--- src/rtl/l2_line_mover_pkg.sv ---
// l2_mover_pkg: shared geometry, beat count, state and opcode types for the L2 line mover
package l2_mover_pkg;
  localparam int s_offset = 5;
  localparam int s_index = 4;
  localparam int s_beat = 64;
  localparam int s_mask = 2 ** s_offset;
  localparam int s_line = 8 * s_mask;
  function automatic int beats_of(input int line_bits, input int beat_bits);
    return line_bits / beat_bits;
  endfunction
  localparam int beats = beats_of(s_line, s_beat);
  localparam int s_cnt = $clog2(beats);
  localparam logic [31:0] align_mask = ~32'(s_mask - 1);
  typedef enum logic [2:0] {IDLE, EV_RD, EV_CAP, EV_BURST, FILL_BURST, FILL_WR, DONE} state_t;
  typedef enum logic [1:0] {OP_FILL = 2'b00, OP_EVICT = 2'b01, OP_WB_FILL = 2'b10, OP_RSVD = 2'b11} op_t;
endpackage

--- src/rtl/l2_line_mover_if.sv ---
// l2_line_mover_if: controller request, data-array port and memory burst port; master=mover, slave=environment
interface l2_line_mover_if;
  import l2_mover_pkg::*;
  logic req_valid;
  logic [1:0] req_op;
  logic [s_index-1:0] req_index;
  logic [31:0] req_addr;
  logic [31:0] req_wb_addr;
  logic req_ready;
  logic done;
  logic [s_line-1:0] fill_line;
  logic arr_read;
  logic [s_mask-1:0] arr_write_en;
  logic [s_index-1:0] arr_rindex;
  logic [s_index-1:0] arr_windex;
  logic [s_line-1:0] arr_datain;
  logic [s_line-1:0] arr_dataout;
  logic mem_read;
  logic mem_write;
  logic [31:0] mem_address;
  logic [s_beat-1:0] mem_wdata;
  logic [s_beat-1:0] mem_rdata;
  logic mem_resp;
  modport master (
    input req_valid, req_op, req_index, req_addr, req_wb_addr, arr_dataout, mem_rdata, mem_resp,
    output req_ready, done, fill_line, arr_read, arr_write_en, arr_rindex, arr_windex, arr_datain,
      mem_read, mem_write, mem_address, mem_wdata
  );
  modport slave (
    output req_valid, req_op, req_index, req_addr, req_wb_addr, arr_dataout, mem_rdata, mem_resp,
    input req_ready, done, fill_line, arr_read, arr_write_en, arr_rindex, arr_windex, arr_datain,
      mem_read, mem_write, mem_address, mem_wdata
  );
endinterface

--- src/rtl/l2_line_mover_buffer.sv ---
// l2_line_buffer: one-line register; beat write from memory, full load from array, beat read mux (clk, rst, wr_*, load*, rd_*, line)
module l2_line_buffer
  import l2_mover_pkg::*;
(
  input  logic clk,
  input  logic rst,
  input  logic wr_en,
  input  logic [s_cnt-1:0] wr_beat,
  input  logic [s_beat-1:0] wr_data,
  input  logic load,
  input  logic [s_line-1:0] load_data,
  input  logic [s_cnt-1:0] rd_beat,
  output logic [s_beat-1:0] rd_data,
  output logic [s_line-1:0] line
);
  always_ff @(posedge clk) begin
    if (rst) line <= '0;
    else if (load) line <= load_data;
    else if (wr_en) line[wr_beat*s_beat +: s_beat] <= wr_data;
  end
  assign rd_data = line[rd_beat*s_beat +: s_beat];
endmodule

--- src/rtl/l2_line_mover.sv ---
// l2_line_mover: fill/evict/writeback-then-fill line engine; ports clk, rst, bus (request, array port, memory burst port)
module l2_line_mover
  import l2_mover_pkg::*;
(
  input logic clk,
  input logic rst,
  l2_line_mover_if.master bus
);
  state_t state;
  op_t op;
  logic [s_index-1:0] idx;
  logic [31:0] addr;
  logic [31:0] wb_addr;
  logic [s_cnt-1:0] k;
  logic last;
  logic [s_beat-1:0] rd_beat;
  logic [s_line-1:0] line;
  assign last = k == s_cnt'(beats - 1);
  l2_line_buffer u_buf (
    .clk(clk),
    .rst(rst),
    .wr_en(state == FILL_BURST && bus.mem_resp),
    .wr_beat(k),
    .wr_data(bus.mem_rdata),
    .load(state == EV_CAP),
    .load_data(bus.arr_dataout),
    .rd_beat(k),
    .rd_data(rd_beat),
    .line(line)
  );
  assign bus.req_ready = state == IDLE;
  assign bus.done = state == DONE;
  assign bus.arr_read = state == EV_RD;
  assign bus.arr_write_en = state == FILL_WR ? '1 : '0;
  assign bus.arr_rindex = idx;
  assign bus.arr_windex = idx;
  assign bus.arr_datain = state == FILL_WR ? line : '0;
  assign bus.mem_write = state == EV_BURST;
  assign bus.mem_read = state == FILL_BURST;
  assign bus.mem_address = state == EV_BURST ? wb_addr & align_mask :
                           state == FILL_BURST ? addr & align_mask : '0;
  assign bus.mem_wdata = bus.mem_write ? rd_beat : '0;
  always_ff @(posedge clk) begin
    if (rst) begin
      state <= IDLE;
      op <= OP_FILL;
      idx <= '0;
      addr <= '0;
      wb_addr <= '0;
      k <= '0;
      bus.fill_line <= '0;
    end else begin
      case (state)
        IDLE: if (bus.req_valid && bus.req_op != OP_RSVD) begin
          op <= op_t'(bus.req_op);
          idx <= bus.req_index;
          addr <= bus.req_addr;
          wb_addr <= bus.req_wb_addr;
          state <= bus.req_op == OP_FILL ? FILL_BURST : EV_RD;
        end
        EV_RD: state <= EV_CAP;
        EV_CAP: state <= EV_BURST;
        EV_BURST, FILL_BURST: if (bus.mem_resp) begin
          k <= last ? '0 : k + 1'b1;
          if (last) state <= state == FILL_BURST ? FILL_WR : op == OP_WB_FILL ? FILL_BURST : DONE;
        end
        FILL_WR: begin
          bus.fill_line <= line;
          state <= DONE;
        end
        DONE: begin
          idx <= '0;
          state <= IDLE;
        end
        default: state <= IDLE;
      endcase
    end
  end
endmodule

--- src/flat_wrapper.sv ---
// flat-port wrapper written by rule: the top's interface ports become plain ports
module l2_line_mover_flat import l2_mover_pkg::*;
  (clk, rst, bus_req_valid, bus_req_op, bus_req_index, bus_req_addr, bus_req_wb_addr, bus_arr_dataout, bus_mem_rdata, bus_mem_resp, bus_req_ready, bus_done, bus_fill_line, bus_arr_read, bus_arr_write_en, bus_arr_rindex, bus_arr_windex, bus_arr_datain, bus_mem_read, bus_mem_write, bus_mem_address, bus_mem_wdata);
  l2_line_mover_if bus_i ();
  input logic clk;
  input logic rst;
  input wire logic [$bits(bus_i.req_valid)-1:0] bus_req_valid;
  input wire logic [$bits(bus_i.req_op)-1:0] bus_req_op;
  input wire logic [$bits(bus_i.req_index)-1:0] bus_req_index;
  input wire logic [$bits(bus_i.req_addr)-1:0] bus_req_addr;
  input wire logic [$bits(bus_i.req_wb_addr)-1:0] bus_req_wb_addr;
  input wire logic [$bits(bus_i.arr_dataout)-1:0] bus_arr_dataout;
  input wire logic [$bits(bus_i.mem_rdata)-1:0] bus_mem_rdata;
  input wire logic [$bits(bus_i.mem_resp)-1:0] bus_mem_resp;
  output wire logic [$bits(bus_i.req_ready)-1:0] bus_req_ready;
  output wire logic [$bits(bus_i.done)-1:0] bus_done;
  output wire logic [$bits(bus_i.fill_line)-1:0] bus_fill_line;
  output wire logic [$bits(bus_i.arr_read)-1:0] bus_arr_read;
  output wire logic [$bits(bus_i.arr_write_en)-1:0] bus_arr_write_en;
  output wire logic [$bits(bus_i.arr_rindex)-1:0] bus_arr_rindex;
  output wire logic [$bits(bus_i.arr_windex)-1:0] bus_arr_windex;
  output wire logic [$bits(bus_i.arr_datain)-1:0] bus_arr_datain;
  output wire logic [$bits(bus_i.mem_read)-1:0] bus_mem_read;
  output wire logic [$bits(bus_i.mem_write)-1:0] bus_mem_write;
  output wire logic [$bits(bus_i.mem_address)-1:0] bus_mem_address;
  output wire logic [$bits(bus_i.mem_wdata)-1:0] bus_mem_wdata;
  assign bus_i.req_valid = bus_req_valid;
  assign bus_i.req_op = bus_req_op;
  assign bus_i.req_index = bus_req_index;
  assign bus_i.req_addr = bus_req_addr;
  assign bus_i.req_wb_addr = bus_req_wb_addr;
  assign bus_i.arr_dataout = bus_arr_dataout;
  assign bus_i.mem_rdata = bus_mem_rdata;
  assign bus_i.mem_resp = bus_mem_resp;
  assign bus_req_ready = bus_i.req_ready;
  assign bus_done = bus_i.done;
  assign bus_fill_line = bus_i.fill_line;
  assign bus_arr_read = bus_i.arr_read;
  assign bus_arr_write_en = bus_i.arr_write_en;
  assign bus_arr_rindex = bus_i.arr_rindex;
  assign bus_arr_windex = bus_i.arr_windex;
  assign bus_arr_datain = bus_i.arr_datain;
  assign bus_mem_read = bus_i.mem_read;
  assign bus_mem_write = bus_i.mem_write;
  assign bus_mem_address = bus_i.mem_address;
  assign bus_mem_wdata = bus_i.mem_wdata;
  l2_line_mover u_core (.clk(clk), .rst(rst), .bus(bus_i));
endmodule
--- config.mk ---
export PLATFORM = asap7
export DESIGN_NAME = l2_line_mover_flat
export DESIGN_NICKNAME = d
export VERILOG_FILES = /design/src/rtl/l2_line_mover_pkg.sv /design/src/rtl/l2_line_mover_if.sv /design/src/rtl/l2_line_mover_buffer.sv /design/src/rtl/l2_line_mover.sv /design/src/flat_wrapper.sv
export SDC_FILE = /design/constraint.sdc
export NUM_CORES = 1
export LEC_CHECK = 0
export BUFFER_PORTS_ARGS = -buffer_cell BUFx4_ASAP7_75t_R
export CORE_UTILIZATION = 25
export CORNER = BC
export CTS_CLUSTER_DIAMETER = 5
export DETAILED_ROUTE_END_ITERATION = 8
export SYNTH_ARGS = -nofsm -noshare
export SYNTH_HDL_FRONTEND = slang
export SYNTH_SLANG_ARGS = --single-unit
--- constraint.sdc ---
# times in ps, capacitances in fF
create_clock -name clk -period 260 [get_ports clk]
set_input_delay 39 -clock clk [delete_from_list [all_inputs] [get_ports clk]]
set_output_delay 39 -clock clk [all_outputs]
set_load 1 [all_outputs]
==> results of run 1 <==
-- layout by cell type, fill, tap and decap left out, types with 3 or more instances in the layout --
| master | Yosys | layout |
|---|---|---|
| NOR2x1 | 131 | 57 |
| NAND2x1 | 446 | 398 |
| AND2x4 | 15 | 46 |
| AND5x1 | 3 | 3 |
| DFFHQNx1 | 577 | 574 |
| INVx1 | 396 | 393 |
| BUFx16f | 0 | 95 |
| BUFx4f | 20 | 29 |
| OAI21x1 | 4 | 4 |
| OA211x2 | 445 | 445 |
| AND3x1 | 262 | 261 |
| INVx3 | 0 | 17 |
| INVx8 | 0 | 4 |
| OA21x2 | 324 | 324 |
| BUFx4 | 0 | 938 |
| TIELOx1 | 1 | 5 |
| AO21x1 | 260 | 260 |
| BUFx24 | 0 | 16 |
| BUFx8 | 0 | 9 |
| BUFx3 | 49 | 148 |
| AND2x2 | 375 | 344 |
| BUFx12f | 0 | 63 |
| NOR2x2 | 0 | 74 |
| INVx6 | 0 | 4 |
| BUFx2 | 278 | 1018 |
| CKINVDCx5p33 | 0 | 3 |
| OR3x1 | 5 | 3 |
| NAND2x2 | 0 | 48 |
| BUFx12 | 0 | 10 |
| OAI22x1 | 27 | 27 |
| AND4x1 | 3 | 3 |
| INVx5 | 1 | 8 |
| BUFx6f | 25 | 163 |
-- cell type report --
class	instances	share of cell area
Tap cell	386	0.01605
Clock buffer	157	0.06227
Timing Repair Buffer	2332	0.3197
Tie cell	5	0.0003118
Clock inverter	34	0.006256
Inverter	399	0.02530
Multi-Input combinational cell	2307	0.3302
Sequential cell	577	0.2399
-- routing by layer --
metal  vias to the layer above  global-route usage  share of wire  wire length, um
M1                       16230                   -              -                -
M2                       23960              0.2470           0.36             6795
M3                        3712              0.2086           0.44             8367
M4                         835             0.04865           0.14             2545
M5                           6             0.04331          0.059             1114
M6                           0                   0        0.00016                3
M7                           -                   0              0                0
-- state kept, by name (all words and copies together) (netlist names) --
register and cells:
u_core.u_buf.line 256, u_core.bus.fill_line 256, u_core.k 2, u_core.state 3, u_core.bus.arr_rindex 4, u_core.wb_addr 27
u_core.addr 27, u_core.op 2
-- worst paths after layout --
| kind | start | end |
|---|---|---|
| max | u_core.state[1] | bus_arr_datain[87] |
| min | bus_arr_dataout[62] | u_core.u_buf.line[62] |
| max reg2reg | u_core.k[0] | u_core.u_buf.line[225] |
| min reg2reg | u_core.u_buf.line[50] | u_core.bus.fill_line[50] |
-- through the flow --
step | cell area [um^2] | hold slack [ps] | setup TNS [ps]
after floorplan | 439.0 | 47.86 | 0
after global placement | 544.1 | 56.19 | 0
after detailed placement | 544.1 | 56.18 | 0
after CTS | 686.4 | 0.01054 | -22119
after global routing | 701.5 | 4.297 | -26341
final | 701.5 | 12.22 | -19414
-- critical path: cells and delay by family, from the launching register on --
kind / cells / cell delay (ps)
and+or+nand+nor: 2 / 54
buffers and inverters: 5 / 84
DFF: 1 / 41
-- logic make-up after synthesis --
group                     after synthesis
xor gates and xnor gates                1
other                                   1
AOI/OAI and AO/OA                    1063
and+or+nand+nor                      1243
buffers and inverters                 771
DFF                                   577
-- what timing repair did --
action,CTS,global route
gates cloned,25,18
endpoints found under the setup margin,381,554
pin swaps,67,101
hold buffers,1004,0
setup buffers,44,43
resized for setup,341,218
endpoints found under the hold margin,321,0
-- power breakdown --
| part | internal, W | switching [W] | total [W] |
|---|---|---|---|
| combinational | 0.00305 | 0.00259 | 0.00564 |
| sequential | 0.00449 | 0.000751 | 0.00524 |
| clock | 0.00483 | 0.00208 | 0.00691 |
==> metrics.csv, run 1 <==
metric,value,unit
status,finished with violations,
violations,setup timing,
r2r_slack,-14,ps
grt_pass1_vias,40180,
postLayoutSetupSlackWorst,-63.26,ps
fin_crit,323.3,ps
pre_cts_ws,19.37,ps
rsz0062_at_grt,true,
leakage,568.3,nW
critPathArrivalTime,284,ps
seq_area_frac_synth,0.3834,
std_cell_rows,154,
start_util,0.2522,
synth_top_cell_area_share,0.3834,
yosysWarningCount,1,
cts_tree,built,
numPlacedInstances,4875,
hold_class,in -> reg,
dr_total_vias,44750,
yosys-top-cells-area,"DFFHQNx1 (38%), OA211x2 (12%), NAND2x1 (8.9%), OA21x2 (7.5%), AND2x2 (7.5%)",
synth_compound_area_frac,0.2564,
antenna_cells,0,
fillers,8005,
syn_to_final_growth,59.85,%
maxCapViolCount,0,
regArea,168.3,um^2
syn_avg_cell_area,0.1200,um^2
grt_use_total,0.1112,
finish.utilization,0.4031,
synthArstFlopShare,0,
gr-total-overflow,0,
fin_cells,6197,
fmax,3093,MHz
cp-end-kind,output pin,
ys_top_cells_by_count,"DFFHQNx1 (577), NAND2x1 (446), OA211x2 (445)",
cp_slowest_cell,OR3x4,
worst_ep_required_time,221,ps
drc,0,
synth_xor_area_frac,0.0003655,
drt_iter0_markers,781,
setup_viol,459,
power_density,25350,nW/um^2
worst-path-max-fanout,7,
drt_wl_total,18830,um
finClkSkew,10.19,ps
synth_flop_cell,DFFHQNx1,
core_region_area,1740,um^2
ios,1047,
worstSkewPairLatency,92,ps
synth_fa_ha_area_frac,0,
synth_top_cell_by_area,DFFHQNx1,
die-area,1927,um^2
num-nets-final,6117,
relSlewSlack,0.4292,
hold_viol,0,
drv_slew,0,
post_drt_via_cell_ratio,7.221,
total_power,0.01778,W
path_clk_slew,9,ps
synth.cell_area,438.8,um^2
die_h,43.90,um
htree_levels,3,
rr_worst_depth,9,
cp-start-kind,flip-flop,
ys_ff_latch,577,
gp_congestion,0.5978,
tightest_slew,182.7,ps
fin_crit_sh,1.243,
synth-simple-area-share,0.2502,
numPortBuffers,1031,
dr.pass1.iters,5,
die_x,43.90,um
vdd_drop_max,8.113,mV
synth_comb_area_leader,compound AO/OA/AOI/OAI gates,
multiInputGateArea,231.6,um^2
ant_nets,0,
clk_path_buf_depth,3,
synth_cells,3656,
critPathKind,reg -> out,
grt_pass1_wl,26010,um
dp_hpwl,13470,um
cts_root_buffer,BUFx8,
max_stage_delay,42,ps
cts_buffers,101,
crit_top_cell,BUFx12f,
whs_path_depth,4,
drive_above_1_share,0.6574,
crit_path_cell_trace,"INVx2, OR3x4, BUFx12f, BUFx12f, BUFx12f, NOR2x1, BUFx4",
grt_max_degree,69,
clock_sinks,577,
netlist-cell-type-count,29,
wl_per_cell,3.038,um
yosysMostFrequentCell,DFFHQNx1,
Note: power is estimated with default switching activity, not from simulation.
==> inputs of run 2 (changes only) <==
- CORE_AREA: not set -> 1 1 34.5 34.7
- CORE_UTILIZATION: 25 -> not set
- DIE_AREA: not set -> 0 0 35.5 35.7
==> metrics.csv, run 2 (same netlist as run 1, synthesis figures left out) <==
metric,value,unit,change
status,finished with violations,,unchanged
violations,setup timing,,unchanged
post_drt_via_cell_ratio,7.294,,was 7.221
wl_m2,6074,um,was 6795 um
critPathArrivalTime,289,ps,was 284 ps
maxCapViolCount,0,,unchanged
mostFrequentLayoutCells,"BUFx4 (978), BUFx2 (758), DFFHQNx1 (573)",,"was BUFx2 (1018), BUFx4 (938), DFFHQNx1 (574)"
syn_to_final_growth,52.73,%,was 59.85%
relSlewSlack,0.4831,,was 0.4292
gr-total-overflow,0,,unchanged
largestRegisters,"u_core.bus.fill_line (256), u_core.u_buf.line (256)",,unchanged
vdd_drop_max,9.877,mV,was 8.113 mV
numPlacedInstances,4787,,was 4875
fin_crit,328.5,ps,was 323.3 ps
r2r_slack,-17,ps,was -14 ps
drt_wl_total,17140,um,was 18830 um
wl_m3,7609,um,was 8367 um
cts_tree,built,,unchanged
wl_per_cell,2.941,um,was 3.038 um
finClkSkew,9.077,ps,was 10.19 ps
start_util,0.3921,,was 0.2522
tightest_slew,165.4,ps,was 182.7 ps
dr_total_vias,42510,,was 44750
critPathKind,reg -> out,,unchanged
wl_m4,2337,um,was 2545 um
drv_slew,0,,unchanged
antenna_cells,0,,unchanged
whs_path_depth,4,,unchanged
postLayoutSetupSlackWorst,-68.46,ps,was -63.26 ps
ios,1047,,unchanged
num-nets-final,5819,,was 6117
die-area,1267,um^2,was 1927 um^2
drt_iter0_markers,894,,was 781
die_x,35.50,um,was 43.90 um
worst-path-max-fanout,37,,was 7
setup_viol,516,,was 459
rsz0062_at_grt,true,,unchanged
gp_congestion,0.6220,,was 0.5978
fmax,3044,MHz,was 3093 MHz
leakage,539.6,nW,was 568.3 nW
core_region_area,1119,um^2,was 1740 um^2
hold_end,u_core.u_buf.line[6],,was u_core.u_buf.line[62]
rr_worst_depth,8,,was 9
grt_pass1_vias,37340,,was 40180
hold_class,in -> reg,,unchanged
htree_levels,3,,unchanged
fin_crit_sh,1.263,,was 1.243
cp-start-kind,flip-flop,,unchanged
reg2reg_to,u_core.u_buf.line[46],,was u_core.u_buf.line[225]
fin_cells,5828,,was 6197
ant_nets,0,,unchanged
power_density,26290,nW/um^2,was 25350 nW/um^2
cts_buffers,111,,was 101
numPortBuffers,1031,,unchanged
worst_ep_required_time,221,ps,about the same
path_clk_slew,8,ps,was 9 ps
std_cell_rows,124,,was 154
r2r-start,u_core.k[1],,was u_core.k[0]
clk_path_buf_depth,3,,unchanged
grt_max_degree,67,,was 69
cts_root_buffer,BUFx8,,unchanged
dr.pass1.iters,4,,was 5
drc,0,,unchanged
hold_start,bus_mem_rdata[6],,was bus_arr_dataout[62]
mostFrequentLayoutCell,BUFx4,,was BUFx2
clock_sinks,577,,unchanged
worstSkewPairLatency,85,ps,was 92 ps
top_layer_used,M6,,unchanged
crit_path_start,u_core.state[1],,unchanged
hold_viol,0,,unchanged
grt_use_total,0.1534,,was 0.1112
finish.utilization,0.5989,,was 0.4031
grt_pass1_wl,23660,um,was 26010 um
drive_above_1_share,0.6331,,was 0.6574
die_h,35.70,um,was 43.90 um
cp-end-kind,output pin,,unchanged
pre_cts_ws,17.04,ps,was 19.37 ps
dp_hpwl,12370,um,was 13470 um
whs,4.002,ps,was 12.22 ps
[run 2: cell count changes in the layout (fill, tap and decap cells not counted), sizes merged]
| cell | delta |
|---|---|
| BUF | -293 |
| CKINVDC | -2 |
| INV | +1 |
[run 2: how the worst max path moves through the flow]
stage	slack (ps)	depth (start not counted)	to
3_5_place_dp	17	5	bus_mem_wdata[41]
4_1_cts	-58	6	bus_arr_datain[73]
2_1_floorplan	47	6	bus_arr_datain[246]
5_1_grt	-72	5	bus_mem_wdata[42]
3_3_place_gp	16	5	bus_mem_wdata[41]
6_report	-68	6	bus_arr_datain[68]
[run 2: power by group]
group          switching [W]  leakage [nW]  total [W]  internal, W
combinational        0.00244           396    0.00526      0.00282
sequential          0.000684          95.1    0.00518      0.00449
clock                0.00208          48.2    0.00718      0.00510
[run 2: worst max-delay path, cell delays in order (launching register included)]
cell and delay [ps]:
DFFHQNx1 43, INVx2 7, OR3x4 40, BUFx12f 19
BUFx12f 17, NOR2x2 17, BUFx4 23
[run 2: final cells by class]
type | instances | area [um^2]
fill | 6118 | 448.9
sequential | 577 | 168.3
tap | 311 | 9.069
clock inverter | 33 | 3.630
timing repair buffer | 2024 | 197.1
multi-input combinational | 2307 | 227.7
tie | 5 | 0.2187
inverter | 399 | 17.71
clock buffer | 172 | 46.35
[run 2: timing repair]
item                       CTS  global route
setup buffers               35            30
resized for setup          175           194
setup endpoints to repair  381           475
pin swaps                   31            65
hold endpoints to repair   321             0
cloned                      13            19
hold buffers               739             0
[run 2: stage by stage]
stage               instance area, um^2  total power, W  setup TNS (ps)
floorplan                         439.0        0.008687               0
global placement                  541.5        0.009573               0
detailed placement                541.5        0.009588               0
CTS                               657.9         0.01742          -18822
global route                      670.2         0.01802          -22893
finish                            670.2         0.01762          -17462
[run 2: routing by layer]
| layer | global-route usage | vias to the layer above |
|---|---|---|
| M1 | - | 15640 |
| M2 | 0.3342 | 22760 |
| M3 | 0.2880 | 3319 |
| M4 | 0.07242 | 783 |
| M5 | 0.06098 | 6 |
| M6 | 0 | 0 |
| M7 | 0 | - |
